## config.mk

```make
export PLATFORM = ihp-sg13g2
export DESIGN_NAME = clz_denorm_pipe
export DESIGN_NICKNAME = d
export VERILOG_FILES = /design/src/rtl/clz_pkg.sv /design/src/rtl/denorm_stage.sv /design/src/rtl/clz_denorm_pipe.sv
export SDC_FILE = /design/constraint.sdc
export NUM_CORES = 1
export LEC_CHECK = 0
export BUFFER_PORTS_ARGS = -buffer_cell sg13g2_buf_2
export CORE_MARGIN = 18
export CORE_UTILIZATION = 45
export CTS_BUF_LIST = sg13g2_buf_16
export DETAILED_ROUTE_END_ITERATION = 7
export GPL_TIMING_DRIVEN = 0
export PLACE_DENSITY = 0.74
export SLEW_MARGIN = 10
export SYNTH_ARGS = -nofsm -noshare
export SYNTH_HDL_FRONTEND = slang
export SYNTH_SLANG_ARGS = --single-unit
```

## constraint.sdc

```tcl
create_clock -name clk -period 3 [get_ports clk]
set_input_delay 0 -clock clk [delete_from_list [all_inputs] [get_ports clk]]
set_output_delay 0 -clock clk [all_outputs]
set_load 0.03 [all_outputs]
```

## src/rtl/clz_pkg.sv

```systemverilog
// Shared types and constants for the CLZ denormaliser pipeline.
// The payload carries the word together with its count and underflow flag.
package clz_pkg;

    localparam int WORD_W     = 64;
    localparam int CNT_W      = 8;
    localparam int NUM_STAGES = 6;

    // Stage k shifts by 32 >> k, the mirror of the CLZ normaliser order.
    localparam int SHIFT_TBL [NUM_STAGES] = '{32, 16, 8, 4, 2, 1};

    typedef struct packed {
        logic [WORD_W-1:0] word;
        logic [CNT_W-1:0]  cnt;
        logic              uflow;
    } payload_t;

endpackage

```

## src/rtl/denorm_stage.sv

```systemverilog
// One conditional logical right shift, optionally followed by an elastic
// valid/ready slot. Count and underflow flag ride along unchanged.
module denorm_stage
    import clz_pkg::*;
#(
    parameter int SHIFT      = 32,
    parameter int CNT_BIT    = 5,
    parameter bit REGISTERED = 1'b1
) (
    input  logic     clk,
    input  logic     reset,
    input  logic     up_valid,
    output logic     up_ready,
    input  payload_t up_data,
    output logic     dn_valid,
    input  logic     dn_ready,
    output payload_t dn_data
);

    payload_t shifted;

    always_comb begin
        shifted = up_data;
        if (up_data.cnt[CNT_BIT]) begin
            shifted.word = up_data.word >> SHIFT;
        end
    end

    generate
        if (REGISTERED) begin : g_reg
            logic     valid_q;
            logic     valid_d;
            payload_t data_q;
            payload_t data_d;

            // The slot can take a new item when empty or when its item leaves now.
            assign up_ready = ~valid_q | dn_ready;

            always_comb begin
                valid_d = valid_q;
                data_d  = data_q;
                if (up_ready) begin
                    valid_d = up_valid;
                    if (up_valid) begin
                        data_d = shifted;
                    end
                end
            end

            always_ff @(posedge clk) begin
                if (reset) begin
                    valid_q <= 1'b0;
                    data_q  <= '0;
                end else begin
                    valid_q <= valid_d;
                    data_q  <= data_d;
                end
            end

            assign dn_valid = valid_q;
            assign dn_data  = data_q;
        end else begin : g_comb
            assign up_ready = dn_ready;
            assign dn_valid = up_valid;
            assign dn_data  = shifted;
        end
    endgenerate

endmodule

```

## src/rtl/clz_denorm_pipe.sv

```systemverilog
// Reconstructs a word from its normalised form and leading-zero count by a
// logical right shift, built as six elastic conditional-shift stages.
module clz_denorm_pipe
    import clz_pkg::*;
#(
    parameter logic [NUM_STAGES-1:0] REG_MASK = 6'b111111
) (
    input  logic              clk,
    input  logic              reset,
    input  logic              i_VALID,
    output logic              o_READY,
    input  logic [WORD_W-1:0] i_WORD,
    input  logic [CNT_W-1:0]  i_RESULT,
    input  logic              i_ZERO,
    output logic              o_VALID,
    input  logic              i_READY,
    output logic [WORD_W-1:0] o_WORD,
    output logic              o_UFLOW
);

    logic     uflow;
    payload_t entry;

    logic     chain_valid [0:NUM_STAGES];
    logic     chain_ready [0:NUM_STAGES];
    payload_t chain_data  [0:NUM_STAGES];

    // Counts of 64 or more shift everything out; a zero source wins over underflow.
    always_comb begin
        uflow       = |i_RESULT[7:6];
        entry.word  = (i_ZERO | uflow) ? '0 : i_WORD;
        entry.cnt   = i_RESULT;
        entry.uflow = uflow & ~i_ZERO;
    end

    assign chain_valid[0]          = i_VALID;
    assign chain_data[0]           = entry;
    assign o_READY                 = chain_ready[0];
    assign chain_ready[NUM_STAGES] = i_READY;

    generate
        for (genvar gi = 0; gi < NUM_STAGES; gi++) begin : g_stage
            denorm_stage #(
                .SHIFT      (SHIFT_TBL[gi]),
                .CNT_BIT    (NUM_STAGES - 1 - gi),
                .REGISTERED (REG_MASK[gi])
            ) u_stage (
                .clk      (clk),
                .reset    (reset),
                .up_valid (chain_valid[gi]),
                .up_ready (chain_ready[gi]),
                .up_data  (chain_data[gi]),
                .dn_valid (chain_valid[gi+1]),
                .dn_ready (chain_ready[gi+1]),
                .dn_data  (chain_data[gi+1])
            );
        end
    endgenerate

    assign o_VALID = chain_valid[NUM_STAGES];
    assign o_WORD  = chain_data[NUM_STAGES].word;
    assign o_UFLOW = chain_data[NUM_STAGES].uflow;

endmodule

```

## ihp-sg13g2_excerpts/config.mk

```make
# Some lines of ihp-sg13g2/config.mk
# The design's config.mk overrides what is set with ?=.
export DONT_USE_CELLS += \
sg13g2_lgcp_1 \
sg13g2_sighold \
sg13g2_slgcp_1 \
sg13g2_dfrbp_2
export IO_PLACER_V ?= Metal2
export IO_PLACER_H ?= Metal3
export MIN_ROUTING_LAYER    ?= Metal2
export MAX_ROUTING_LAYER    ?= Metal5
```

## ihp-sg13g2_excerpts/tech.lef

```lef
# Some lines of ihp-sg13g2/lef/sg13g2_tech.lef
LAYER Metal2
  TYPE ROUTING ;
  DIRECTION VERTICAL ;
  PITCH 0.48 ;
  WIDTH 0.20 ;
END Metal2
LAYER Metal3
  TYPE ROUTING ;
  DIRECTION HORIZONTAL ;
  PITCH 0.42 ;
  WIDTH 0.20 ;
END Metal3
LAYER Metal4
  TYPE ROUTING ;
  DIRECTION VERTICAL ;
  PITCH 0.48 ;
  WIDTH 0.20 ;
END Metal4
LAYER Metal5
  TYPE ROUTING ;
  DIRECTION HORIZONTAL ;
  PITCH 0.42 ;
  WIDTH 0.20 ;
END Metal5
# Some lines of ihp-sg13g2/lef/sg13g2_stdcell.lef
SITE CoreSite
  CLASS CORE ;
  SIZE 0.48 BY 3.78 ;
END CoreSite
```

## ihp-sg13g2_excerpts/setRC.tcl

```tcl
# Some lines of ihp-sg13g2/setRC.tcl
# kohm/um and pF/um, for estimates until the routed wires are extracted.
set_layer_rc -layer Metal2 -resistance 2.53519E-03 -capacitance 1.69121E-04
set_layer_rc -layer Metal3 -resistance 1.54329E-03 -capacitance 1.82832E-04
set_layer_rc -layer Metal4 -resistance 6.31424E-04 -capacitance 1.66454E-04
set_layer_rc -layer Metal5 -resistance 6.84051E-04 -capacitance 8.57431E-05
set_wire_rc -signal -resistance 2.07259E-03 -capacitance 1.73072E-04
set_wire_rc -clock -resistance 2.48603E-03 -capacitance 1.44812E-04
```

## ihp-sg13g2_excerpts/cells.lib

```liberty
/* Excerpt of the cell library that the flow read, with its values unchanged. Cells: for some kinds
   of gate, the type with the most instances after synthesis of run 1. Some cells of the worst setup
   path after layout of run 1 are included. Delay tables are given for some arcs of that path.
   Everything else is left out. */
/* ihp-sg13g2/lib/sg13g2_stdcell_typ_1p20V_25C.lib */
library (sg13g2_stdcell_typ_1p20V_25C) {
  delay_model : table_lookup;
  capacitive_load_unit (1,pf);
  leakage_power_unit : "1pW";
  time_unit : "1ns";
  voltage_unit : "1V";
  input_threshold_pct_fall : 50;
  input_threshold_pct_rise : 50;
  nom_temperature : 25;
  nom_voltage : 1.2;
  output_threshold_pct_fall : 50;
  output_threshold_pct_rise : 50;
  slew_lower_threshold_pct_fall : 20;
  slew_lower_threshold_pct_rise : 20;
  slew_upper_threshold_pct_fall : 80;
  slew_upper_threshold_pct_rise : 80;
  operating_conditions (sg13g2_stdcell_typ_1p20V_25C) {
    process : 1;
    temperature : 25;
    voltage : 1.2;
  }
  lu_table_template (TIMING_DELAY_7x7ds1) {
    variable_1 : input_net_transition;
    variable_2 : total_output_net_capacitance;
  }
  cell (sg13g2_a21oi_1) {
    area : 9.072;
    cell_leakage_power : 114.477;
    pin (Y) {
      direction : "output";
      function : "!((A1*A2)+B1)";
      max_capacitance : 0.3;
    }
    pin (A1) {
      direction : "input";
      capacitance : 0.00301392;
    }
    pin (A2) {
      direction : "input";
      capacitance : 0.00304949;
    }
    pin (B1) {
      direction : "input";
      capacitance : 0.00287829;
    }
  }
  cell (sg13g2_and2_1) {
    area : 9.072;
    pin (X) {
      direction : "output";
      function : "(A*B)";
      max_capacitance : 0.3;
      timing () {
        related_pin : "B";
        timing_sense : positive_unate;
        timing_type : combinational;
        cell_rise (TIMING_DELAY_7x7ds1) {
          index_1 ("0.0186, 0.0966, 0.174, 0.3294, 0.6408, 1.263, 2.5074");
          index_2 ("0.001, 0.0234, 0.039, 0.0648, 0.108, 0.18, 0.3");
          values ( \
            "0.0708644, 0.139707, 0.183297, 0.254913, 0.374553, 0.573992, 0.906072", \
            "0.101782, 0.171414, 0.21506, 0.286705, 0.406499, 0.60576, 0.938076", \
            "0.12286, 0.19369, 0.237393, 0.309169, 0.428788, 0.628273, 0.960245", \
            "0.153264, 0.226618, 0.270243, 0.341977, 0.461873, 0.661303, 0.993491", \
            "0.194895, 0.275986, 0.319144, 0.390797, 0.510158, 0.709518, 1.04161", \
            "0.249501, 0.343695, 0.388548, 0.460117, 0.57928, 0.778562, 1.11102", \
            "0.321032, 0.436225, 0.485923, 0.559083, 0.679413, 0.879465, 1.2122" \
          );
        }
      }
    }
    pin (A) {
      direction : "input";
      capacitance : 0.00254256;
    }
    pin (B) {
      direction : "input";
      capacitance : 0.00253612;
    }
  }
  cell (sg13g2_buf_1) {
    area : 7.2576;
    cell_leakage_power : 110.317;
    pin (X) {
      direction : "output";
      function : "A";
      max_capacitance : 0.3;
    }
    pin (A) {
      direction : "input";
      capacitance : 0.00226339;
    }
  }
  cell (sg13g2_buf_4) {
    area : 14.5152;
    pin (X) {
      direction : "output";
      function : "A";
      max_capacitance : 1.2;
      timing () {
        related_pin : "A";
        timing_sense : positive_unate;
        timing_type : combinational;
        cell_rise (TIMING_DELAY_7x7ds1) {
          index_1 ("0.0186, 0.0966, 0.174, 0.3294, 0.6408, 1.263, 2.5074");
          index_2 ("0.001, 0.0936, 0.156, 0.2592, 0.432, 0.72, 1.2");
          values ( \
            "0.0708627, 0.146472, 0.190494, 0.262318, 0.382614, 0.582578, 0.915767", \
            "0.112562, 0.189354, 0.233147, 0.305124, 0.425221, 0.625319, 0.958699", \
            "0.142069, 0.221334, 0.264958, 0.336668, 0.456993, 0.657009, 0.989728", \
            "0.186016, 0.270647, 0.313167, 0.384914, 0.504516, 0.704125, 1.03711", \
            "0.250398, 0.343617, 0.387176, 0.458528, 0.576566, 0.774763, 1.10751", \
            "0.343592, 0.452729, 0.497676, 0.567669, 0.685707, 0.882699, 1.21466", \
            "0.476174, 0.609273, 0.659483, 0.731131, 0.84833, 1.04444, 1.3752" \
          );
        }
      }
    }
    pin (A) {
      direction : "input";
      capacitance : 0.00370215;
    }
  }
  cell (sg13g2_dfrbpq_1) {
    area : 48.9888;
    cell_leakage_power : 510.516;
    pin (Q) {
      direction : "output";
      function : "IQ";
      max_capacitance : 0.3;
    }
    pin (CLK) {
      direction : "input";
      capacitance : 0.00276968;
    }
    pin (D) {
      direction : "input";
      capacitance : 0.00141962;
    }
    pin (RESET_B) {
      direction : "input";
      capacitance : 0.00508666;
    }
    ff (IQ,IQN) {
      clear : "RESET_B'";
      clocked_on : "CLK";
      next_state : "D";
    }
  }
  cell (sg13g2_mux2_1) {
    area : 18.144;
    cell_leakage_power : 246.339;
    pin (X) {
      direction : "output";
      function : "(!S*A0)+(S*A1)";
      max_capacitance : 0.3;
    }
    pin (A0) {
      direction : "input";
      capacitance : 0.00278055;
    }
    pin (A1) {
      direction : "input";
      capacitance : 0.00288461;
    }
    pin (S) {
      direction : "input";
      capacitance : 0.00505031;
    }
  }
  cell (sg13g2_nor3_1) {
    area : 9.072;
    cell_leakage_power : 95.0841;
    pin (Y) {
      direction : "output";
      function : "!(A+B+C)";
      max_capacitance : 0.3;
    }
    pin (A) {
      direction : "input";
      capacitance : 0.00301098;
    }
    pin (B) {
      direction : "input";
      capacitance : 0.00302226;
    }
    pin (C) {
      direction : "input";
      capacitance : 0.00289876;
    }
  }
}
```

### Cells and area after synthesis of run 1, for the excerpt's cell types

Cells by type:

| cell | number | area (um2) |
|---|---|---|
| dfrbpq_1 | 411 | 20134.4 |
| nor3_1 | 395 | 3583.4 |
| mux2_1 | 368 | 6677.0 |
| buf_1 | 187 | 1357.2 |
| a21oi_1 | 180 | 1633.0 |
| and2_1 | 35 | 317.5 |
| buf_4 | 14 | 203.2 |
| other types (17) | 701 | 5954.9 |
| all cells | 2291 | 39860.6 |

### Slew, load and delay along the final worst setup path of run 1

With extracted wires. A load is pins plus wire; the timer also models wire resistance, so a delay can differ from the table's value at that load.

| start of the path | value |
|---|---|
| path kind | register to register |
| launch clock arrival | 0.2828 ns |

Arcs:

| cell | pins | edge in and out | input wire delay (ns) | input slew (ns) | load capacitance (pF) | cell delay (ns) |
|---|---|---|---|---|---|---|
| dfrbpq_1 | CLK to Q | rise to fall | 0.0000 | 0.0244 | 0.0100 | 0.1792 |
| buf_8 | A to X | fall to fall | 0.0001 | 0.0394 | 0.0182 | 0.0790 |
| nand3b_1 | B to Y | fall to rise | 0.0002 | 0.0229 | 0.0035 | 0.0381 |
| buf_2 | A to X | rise to rise | 0.0000 | 0.0433 | 0.0332 | 0.1172 |
| and2_1 | B to X | rise to rise | 0.0002 | 0.0770 | 0.0035 | 0.1017 |
| buf_2 | A to X | rise to rise | 0.0000 | 0.0289 | 0.0397 | 0.1194 |
| buf_4 | A to X | rise to rise | 0.0021 | 0.0899 | 0.0525 | 0.1499 |
| buf_1 | A to X | rise to rise | 0.0010 | 0.0688 | 0.0750 | 0.2796 |
| buf_2 | A to X | rise to rise | 0.0016 | 0.3087 | 0.0155 | 0.1723 |
| buf_1 | A to X | rise to rise | 0.0002 | 0.0520 | 0.0379 | 0.1702 |
| nor2_1 | B to Y | rise to fall | 0.0002 | 0.1596 | 0.0059 | 0.0734 |
| nor3_1 | B to Y | fall to rise | 0.0001 | 0.0496 | 0.0067 | 0.1319 |

| end of the path | value |
|---|---|
| arrival time | 1.9004 ns |
| data required time | 3.1410 ns |
| setup slack | 1.2406 ns |

==> results.sh, run 1 <==
export IMPL_outcome="finished, final reports clean"
export IMPL_worstHoldPathCells=4
export IMPL_final_hold_viol_count=0
export IMPL_cp_end_kind="register"
export IMPL_synth_cell_types=24
export IMPL_power_density_nw_per_um2=266.9
export IMPL_yosys_area_share_simple=0.2136
export IMPL_drv_slew=0
export IMPL_antenna_found_initial=0
export IMPL_crit_top_cell="buf_2"
export IMPL_syn_inst=2291
export IMPL_hold_ws_ns=0.04633
export IMPL_grt_pass1_vias=19016
export IMPL_crit_path_end="g_stage[4].u_stage.dn_data[34]"
export IMPL_synth_area_um2=39860
export IMPL_min_period_ns=1.759
export IMPL_viasPerCell=5.731
export IMPL_drtAntennaViolNets=0
export IMPL_avgRoutedWirePerCell_um=26.33
export IMPL_rows=78
export IMPL_avgSynthCellArea_um2=17.40
export IMPL_reg2regPathDepth=11
export IMPL_grt_max_degree=11
export IMPL_drive_above_1_share=0.09662
export IMPL_drt_iter0_drc=1086
export IMPL_grt_pass1_wl_um=128400
export IMPL_synth_comb_area_leader="simple AND/OR/NAND/NOR gates"
export IMPL_fin_worst_skew_ns=0.005436
export IMPL_synth_seq_cells=411
export IMPL_drv_fanout=0
export IMPL_max_stage_delay_ns=0.28
export IMPL_io_buffer_count=142
export IMPL_synthMuxAreaShare=0.1675
export IMPL_cp_arrival_ns=1.90
export IMPL_first_pass_iters=5
export IMPL_max_freq_mhz=568.4
export IMPL_path_class="register to register"
export IMPL_maxSlewHeadroom=0.8693
export IMPL_diodes=0
export IMPL_worstPathRequired_ns=3.14
export IMPL_rsz0062_at_grt="no"
export IMPL_fin_cells=3167
export IMPL_die_h_um=333.6
export IMPL_vias=18151
export IMPL_ir_drop_mv=6.322
export IMPL_fin_setup_tns_ns=0
export IMPL_gp_congestion=0.5766
export IMPL_worst_pin_slew_ns=0.3278
export IMPL_cts_num_sinks=411
export IMPL_worstPathCellList="buf_8, nand3b_1, buf_2, and2_1, buf_2, buf_4, buf_1, buf_2, buf_1, nor2_1, nor3_1"
export IMPL_coreArea_um2=87600
export IMPL_cts_buffers=61
export IMPL_nFillCells=4629
export IMPL_drc_errors=0
export IMPL_cts_root_buf="buf_16"
export IMPL_critPathSlowestCell="buf_1"
export IMPL_num_io_pins=144
export IMPL_layout_worst_path_cycle_share=0.5865
export IMPL_timing_critical_path_fanout_max=8
export IMPL_layout_nets=3241
export IMPL_yosys_warnings=1
export IMPL_area_delta_synth_final_pct=24.27
export IMPL_cts_setup_buffers=0
export IMPL_cts_max_level=3
export IMPL_place_hpwl_um=65620
export IMPL_die_area_um2=111300
export IMPL_clock_latency_ns=0.29
export IMPL_p_total_mw=13.22
export IMPL_clkTransAtPathRegs_ns=0.02
export IMPL_yosysSeqAreaShare=0.5051
export IMPL_synth_compound_area_share=0.04688
export IMPL_ff2ff_setup_slack_ns=1.24
export IMPL_hold_path_class="input pin to register"
export IMPL_setup_viol=0
export IMPL_tap_cells=0
export IMPL_die_x_um=333.6
export IMPL_critPathLaunchType="register"
export IMPL_drv_cap=0
export IMPL_p_leak_nw=2673
export IMPL_r2r_end="g_stage[4].u_stage.dn_data[34]"
export IMPL_cts_tree="built"
export IMPL_grt_ovfl_total=0
export IMPL_crit_start="g_stage[4].u_stage.dn_valid"
export IMPL_initial_utilization=0.4550
export IMPL_synth_xor_area_share=0
export IMPL_r2r_start="g_stage[4].u_stage.dn_valid"
export IMPL_mostFrequentLayoutCells="dfrbpq_1 (411), tiehi (411), nor3_1 (395)"
export IMPL_wirelength_um=83400
export IMPL_cts_max_path_buffers=3
export IMPL_placed_cells=3032
export IMPL_grt_use_total=0.09661
==> cell usage after synthesis <==
master	count	area share
mux2_1	368	0.17
buf_16	7	0.0080
nand2b_1	33	0.0075
nor3_1	395	0.090
buf_4	14	0.0051
nand2_1	56	0.010
nor4_2	1	0.00055
nand4_1	25	0.0068
or2_1	1	0.00023
nor2_1	375	0.068
and2_1	35	0.0080
inv_1	8	0.0011
buf_2	71	0.016
nor2b_2	1	0.00032
nand3b_1	8	0.0025
dfrbpq_1	411	0.51
o21ai_1	26	0.0059
buf_1	187	0.034
nor2b_1	82	0.019
buf_8	4	0.0024
or4_1	1	0.00036
tiehi	1	0.00018
a21oi_1	180	0.041
nand3_1	1	0.00023
==> worst min path at each step <==
stage	start	endpoint	slack, ns
3_3_place_gp	i_VALID	g_stage[0].u_stage.dn_valid	0.21
6_report	i_WORD[31]	g_stage[0].u_stage.dn_data[40]	0.05
3_5_place_dp	i_VALID	g_stage[0].u_stage.dn_valid	0.20
4_1_cts	i_WORD[31]	g_stage[0].u_stage.dn_data[40]	0.004
2_1_floorplan	i_VALID	g_stage[0].u_stage.dn_valid	0.10
5_1_grt	i_WORD[27]	g_stage[0].u_stage.dn_data[36]	0.03
==> layout make-up <==
class	count	area, um2	share of cell area
flip-flops and latches	411	20130	0.4065
multi-input cells	1588	17060	0.3444
repair buffers	400	3705	0.07480
clock buffers	66	2994	0.06044
tie cells	411	2983	0.06022
plain buffers	283	2616	0.05282
inverters	8	43.55	0.0008791
==> power breakdown <==
part           internal, mW  switching [mW]
logic                 0.337           0.378
clock network          3.19            1.63
registers              7.61          0.0734
==> metal layers <==
layer	GRT usage	vias up	part of all wire	routed length [um]
Metal5	0	-	0.00030	25
Metal1	-	9462	-	-
Metal4	0.006632	10	0.054	4470
Metal2	0.2425	8141	0.52	43750
Metal3	0.1478	538	0.42	35160
==> flip-flops by register name, indices dropped and copies added, names as in the netlist <==
signal and count:
g_stage.u_stage.dn_data 405, g_stage.u_stage.dn_valid 6
==> logic make-up after synthesis <==
group / Yosys count
multiplexers: 368
AND/OR/NAND/NOR: 1014
buffers and inverters: 291
other: 1
AO/OA/AOI/OAI: 206
flip-flops: 411
==> worst max-delay path: cells and delay by family (launching register included) <==
family / cells / cell delay, ns
buffers and inverters: 7 / 1.09
DFF: 1 / 0.18
and+or+nand+nor: 4 / 0.34
==> through the flow <==
stage / utilization / area (um2) / setup slack [ns]
finish: 0.5654 / 49530 / 1.241
global route: 0.5654 / 49530 / 1.119
CTS: 0.5647 / 49470 / 1.243
detailed placement: 0.5193 / 45500 / 1.101
global placement: 0.5037 / 44120 / 1.574
floorplan: - / 42840 / 1.744
==> timing repair <==
item                                    CTS  global route
endpoints found under the hold margin    60             0
resized for setup                         0             0
endpoints found under the setup margin    0             0
hold buffers                             60             0
No activity file was read; power rests on OpenSTA's default activity.
==> inputs of run 2 (changes only) <==
ABC_AREA = 1   (was default)
PLACE_DENSITY = 0.76   (was 0.74)
clock period = 1.45 ns   (was 3 ns; I/O delays follow)
==> results.sh, run 2 <==
export IMPL_clock_latency_ns=0.29
export IMPL_cts_root_buf="buf_16"
export IMPL_timing_critical_path_fanout_max=8
export IMPL_drv_cap=0
export IMPL_grt_pass1_wl_um=129000
export IMPL_cts_num_sinks=411
export IMPL_synth_most_common_cell="a21oi_1"
export IMPL_cts_buffers=61
export IMPL_io_buffer_count=141
export IMPL_worstPathCellList="nand3_1, nor3_2, nand3_1, buf_4, buf_8, buf_1, buf_8, buf_8, buf_8, nand3_1, nand2_1, nor2_1"
export IMPL_gp_congestion=0.5643
export IMPL_layout_worst_path_cycle_share=1.020
export IMPL_synth_top_flop_cell="dfrbpq_1"
export IMPL_fin_cells=3484
export IMPL_cp_end_kind="register"
export IMPL_syn_inst=2572
export IMPL_rows=77
export IMPL_drt_iter0_drc=1302
export IMPL_r2r_start="g_stage[5].u_stage.dn_valid"
export IMPL_die_h_um=329.1
export IMPL_hold_path_class="input pin to register"
export IMPL_yosys_warnings=1
export IMPL_die_x_um=329.1
export IMPL_synth_area_leaders="dfrbpq_1 (52%), a21oi_1 (14%), o21ai_1 (6.6%)"
export IMPL_grt_pass1_vias=19459
export IMPL_worst_pin_slew_ns=0.2969
export IMPL_layout_nets=3557
export IMPL_critPathLaunchType="register"
export IMPL_fin_setup_tns_ns=-0.7471
export IMPL_power_density_nw_per_um2=552.9
export IMPL_largest_reg_flops=405
export IMPL_place_hpwl_um=65860
export IMPL_nFillCells=4368
export IMPL_path_class="register to register"
export IMPL_layout_commonest_cell="a21oi_1"
export IMPL_max_stage_delay_ns=0.19
export IMPL_worstHoldPathCells=5
export IMPL_power_frac_comb=0.069
export IMPL_final_hold_viol_count=0
export IMPL_r2r_end="g_stage[0].u_stage.dn_data[47]"
export IMPL_maxSlewHeadroom=0.8816
export IMPL_placed_cells=3337
export IMPL_wirelength_um=86540
export IMPL_cts_tree="built"
export IMPL_die_area_um2=108300
export IMPL_avgSynthCellArea_um2=15.03
export IMPL_holdPathEnd="g_stage[0].u_stage.dn_data[70]"
export IMPL_synth_cell_types=21
export IMPL_rsz0062_at_grt="yes"
export IMPL_clkPwrFrac=0.356
export IMPL_setup_viol=50
export IMPL_ys_top_cells_by_count="a21oi_1 (607), dfrbpq_1 (411), o21ai_1 (283), nor2_1 (254), nor2b_1 (241)"
export IMPL_cts_max_level=3
export IMPL_dp_slack_ns=-0.6409
export IMPL_cp_arrival_ns=1.64
export IMPL_sw_frac_of_total=0.1670
export IMPL_drv_slew=0
export IMPL_synth_seq_cells=411
export IMPL_multi_input_area_um2=15620
export IMPL_ir_drop_mv=16.89
export IMPL_initial_utilization=0.4537
export IMPL_p_leak_nw=2532
export IMPL_mostFrequentLayoutCells="a21oi_1 (587), tiehi (411), dfrbpq_1 (408)"
export IMPL_yosysTopAreaCellShare=0.5207
export IMPL_viasPerCell=5.643
export IMPL_max_freq_mhz=676.2
export IMPL_drc_errors=0
export IMPL_seqPwrFrac=0.575
export IMPL_ff2ff_setup_slack_ns=-0.03
export IMPL_grt_use_total=0.1003
export IMPL_fin_worst_skew_ns=0.008270
export IMPL_yosysSeqAreaShare=0.5207
export IMPL_cts_max_path_buffers=3
export IMPL_hp_start="i_WORD[61]"
export IMPL_vias=19659
export IMPL_tap_cells=0
export IMPL_drv_fanout=0
export IMPL_grt_max_degree=11
export IMPL_drive_above_1_share=0.1456
export IMPL_violations="negative setup slack"
export IMPL_first_pass_iters=5
export IMPL_synth_area_um2=38660
export IMPL_reg2regPathDepth=12
export IMPL_min_period_ns=1.479
export IMPL_clkTransAtPathRegs_ns=0.02
export IMPL_avgRoutedWirePerCell_um=24.84
export IMPL_crit_top_cell="buf_8"
export IMPL_critPathBufInv=6
export IMPL_setup_ws_ns=-0.02891
export IMPL_coreArea_um2=85220
export IMPL_critPathTopFamily="simple AND/OR/NAND/NOR gates"
export IMPL_critPathSlowestCell="dfrbpq_2"
export IMPL_seq_area_um2=20140
export IMPL_worstPathRequired_ns=1.61
export IMPL_area_delta_synth_final_pct=30.87
export IMPL_switchingPower_mw=4.672
export IMPL_outcome="finished with violations"
export IMPL_antenna_found_initial=0
export IMPL_num_io_pins=144
export IMPL_grt_ovfl_total=0
export IMPL_drtAntennaViolNets=0
export IMPL_intPower_mw=23.30
export IMPL_yosysTopAreaCell="dfrbpq_1"
[run 2: final cells by class]
cell class              instances  share of cell area
diodes                          1           0.0001076
inverters                     110             0.01273
flip-flops and latches        411              0.3980
plain buffers                 283             0.05923
clock buffers                  66             0.05916
repair buffers                441              0.1031
tie cells                     411             0.05895
multi-input cells            1761              0.3087
[run 2: how the worst max path moves through the flow]
| stage | start | to | cells past startpoint |
|---|---|---|---|
| 6_report | g_stage[5].u_stage.dn_valid | g_stage[0].u_stage.dn_data[47] | 12 |
| 3_5_place_dp | g_stage[5].u_stage.dn_valid | g_stage[0].u_stage.dn_data[52] | 13 |
| 4_1_cts | g_stage[5].u_stage.dn_valid | g_stage[0].u_stage.dn_data[62] | 13 |
| 3_3_place_gp | g_stage[5].u_stage.dn_valid | g_stage[0].u_stage.dn_data[46] | 10 |
| 5_1_grt | g_stage[5].u_stage.dn_valid | g_stage[0].u_stage.dn_data[47] | 12 |
| 2_1_floorplan | g_stage[5].u_stage.dn_valid | g_stage[0].u_stage.dn_data[1] | 10 |
[run 2: logic make-up after synthesis]
group                  after synthesis  synth area share
AO/OA/AOI/OAI                      890            0.2088
buffers and inverters              399           0.08325
other                                1         0.0001877
AND/OR/NAND/NOR                    869            0.1861
flip-flops                         411            0.5207
multiplexers                         2         0.0009385
[run 2: per-layer routing]
layer   GRT usage  vias to the layer above  wire length [um]
Metal5          0                        -                24
Metal1          -                    10275                 -
Metal3     0.1506                      583             35260
Metal4   0.003490                        5              4363
Metal2     0.2582                     8796             46900
[run 2: timing repair]
item | in CTS | in global routing
cloned | 0 | 0
hold buffers | 36 | 0
pin swaps | 26 | 42
resized for setup | 106 | 238
setup endpoints to repair | 312 | 363
setup buffers | 10 | 42
endpoints found under the hold margin | 36 | 0
[run 2: power by group through the flow]
stage	Sequential (mW)	Clock (mW)	Combinational, mW
finish	16.1	9.96	1.93
global route	16.1	10.4	2.12
CTS	16.1	10.0	1.75
detailed placement	16.2	0	1.61
global placement	16.2	0	1.47
floorplan	16.1	0	1.11
[run 2: through the flow]
step | utilization | hold slack [ns] | instance area (um2) | total power [mW]
global route | 0.5937 | 0.02391 | 50600 | 28.67
CTS | 0.5724 | 0.0002249 | 48780 | 27.82
global placement | 0.5036 | 0.2136 | 42920 | 17.65
detailed placement | 0.5218 | 0.2324 | 44470 | 17.80
floorplan | - | 0.1460 | 41640 | 17.21
finish | 0.5938 | 0.03955 | 50600 | 27.98
[run 2: worst min-delay path, cell delays in order]
cell and delay [ns]:
buf_2 0.06, nand2_1 0.04, nand3_1 0.10, nand2_1 0.05, nor2_1 0.04
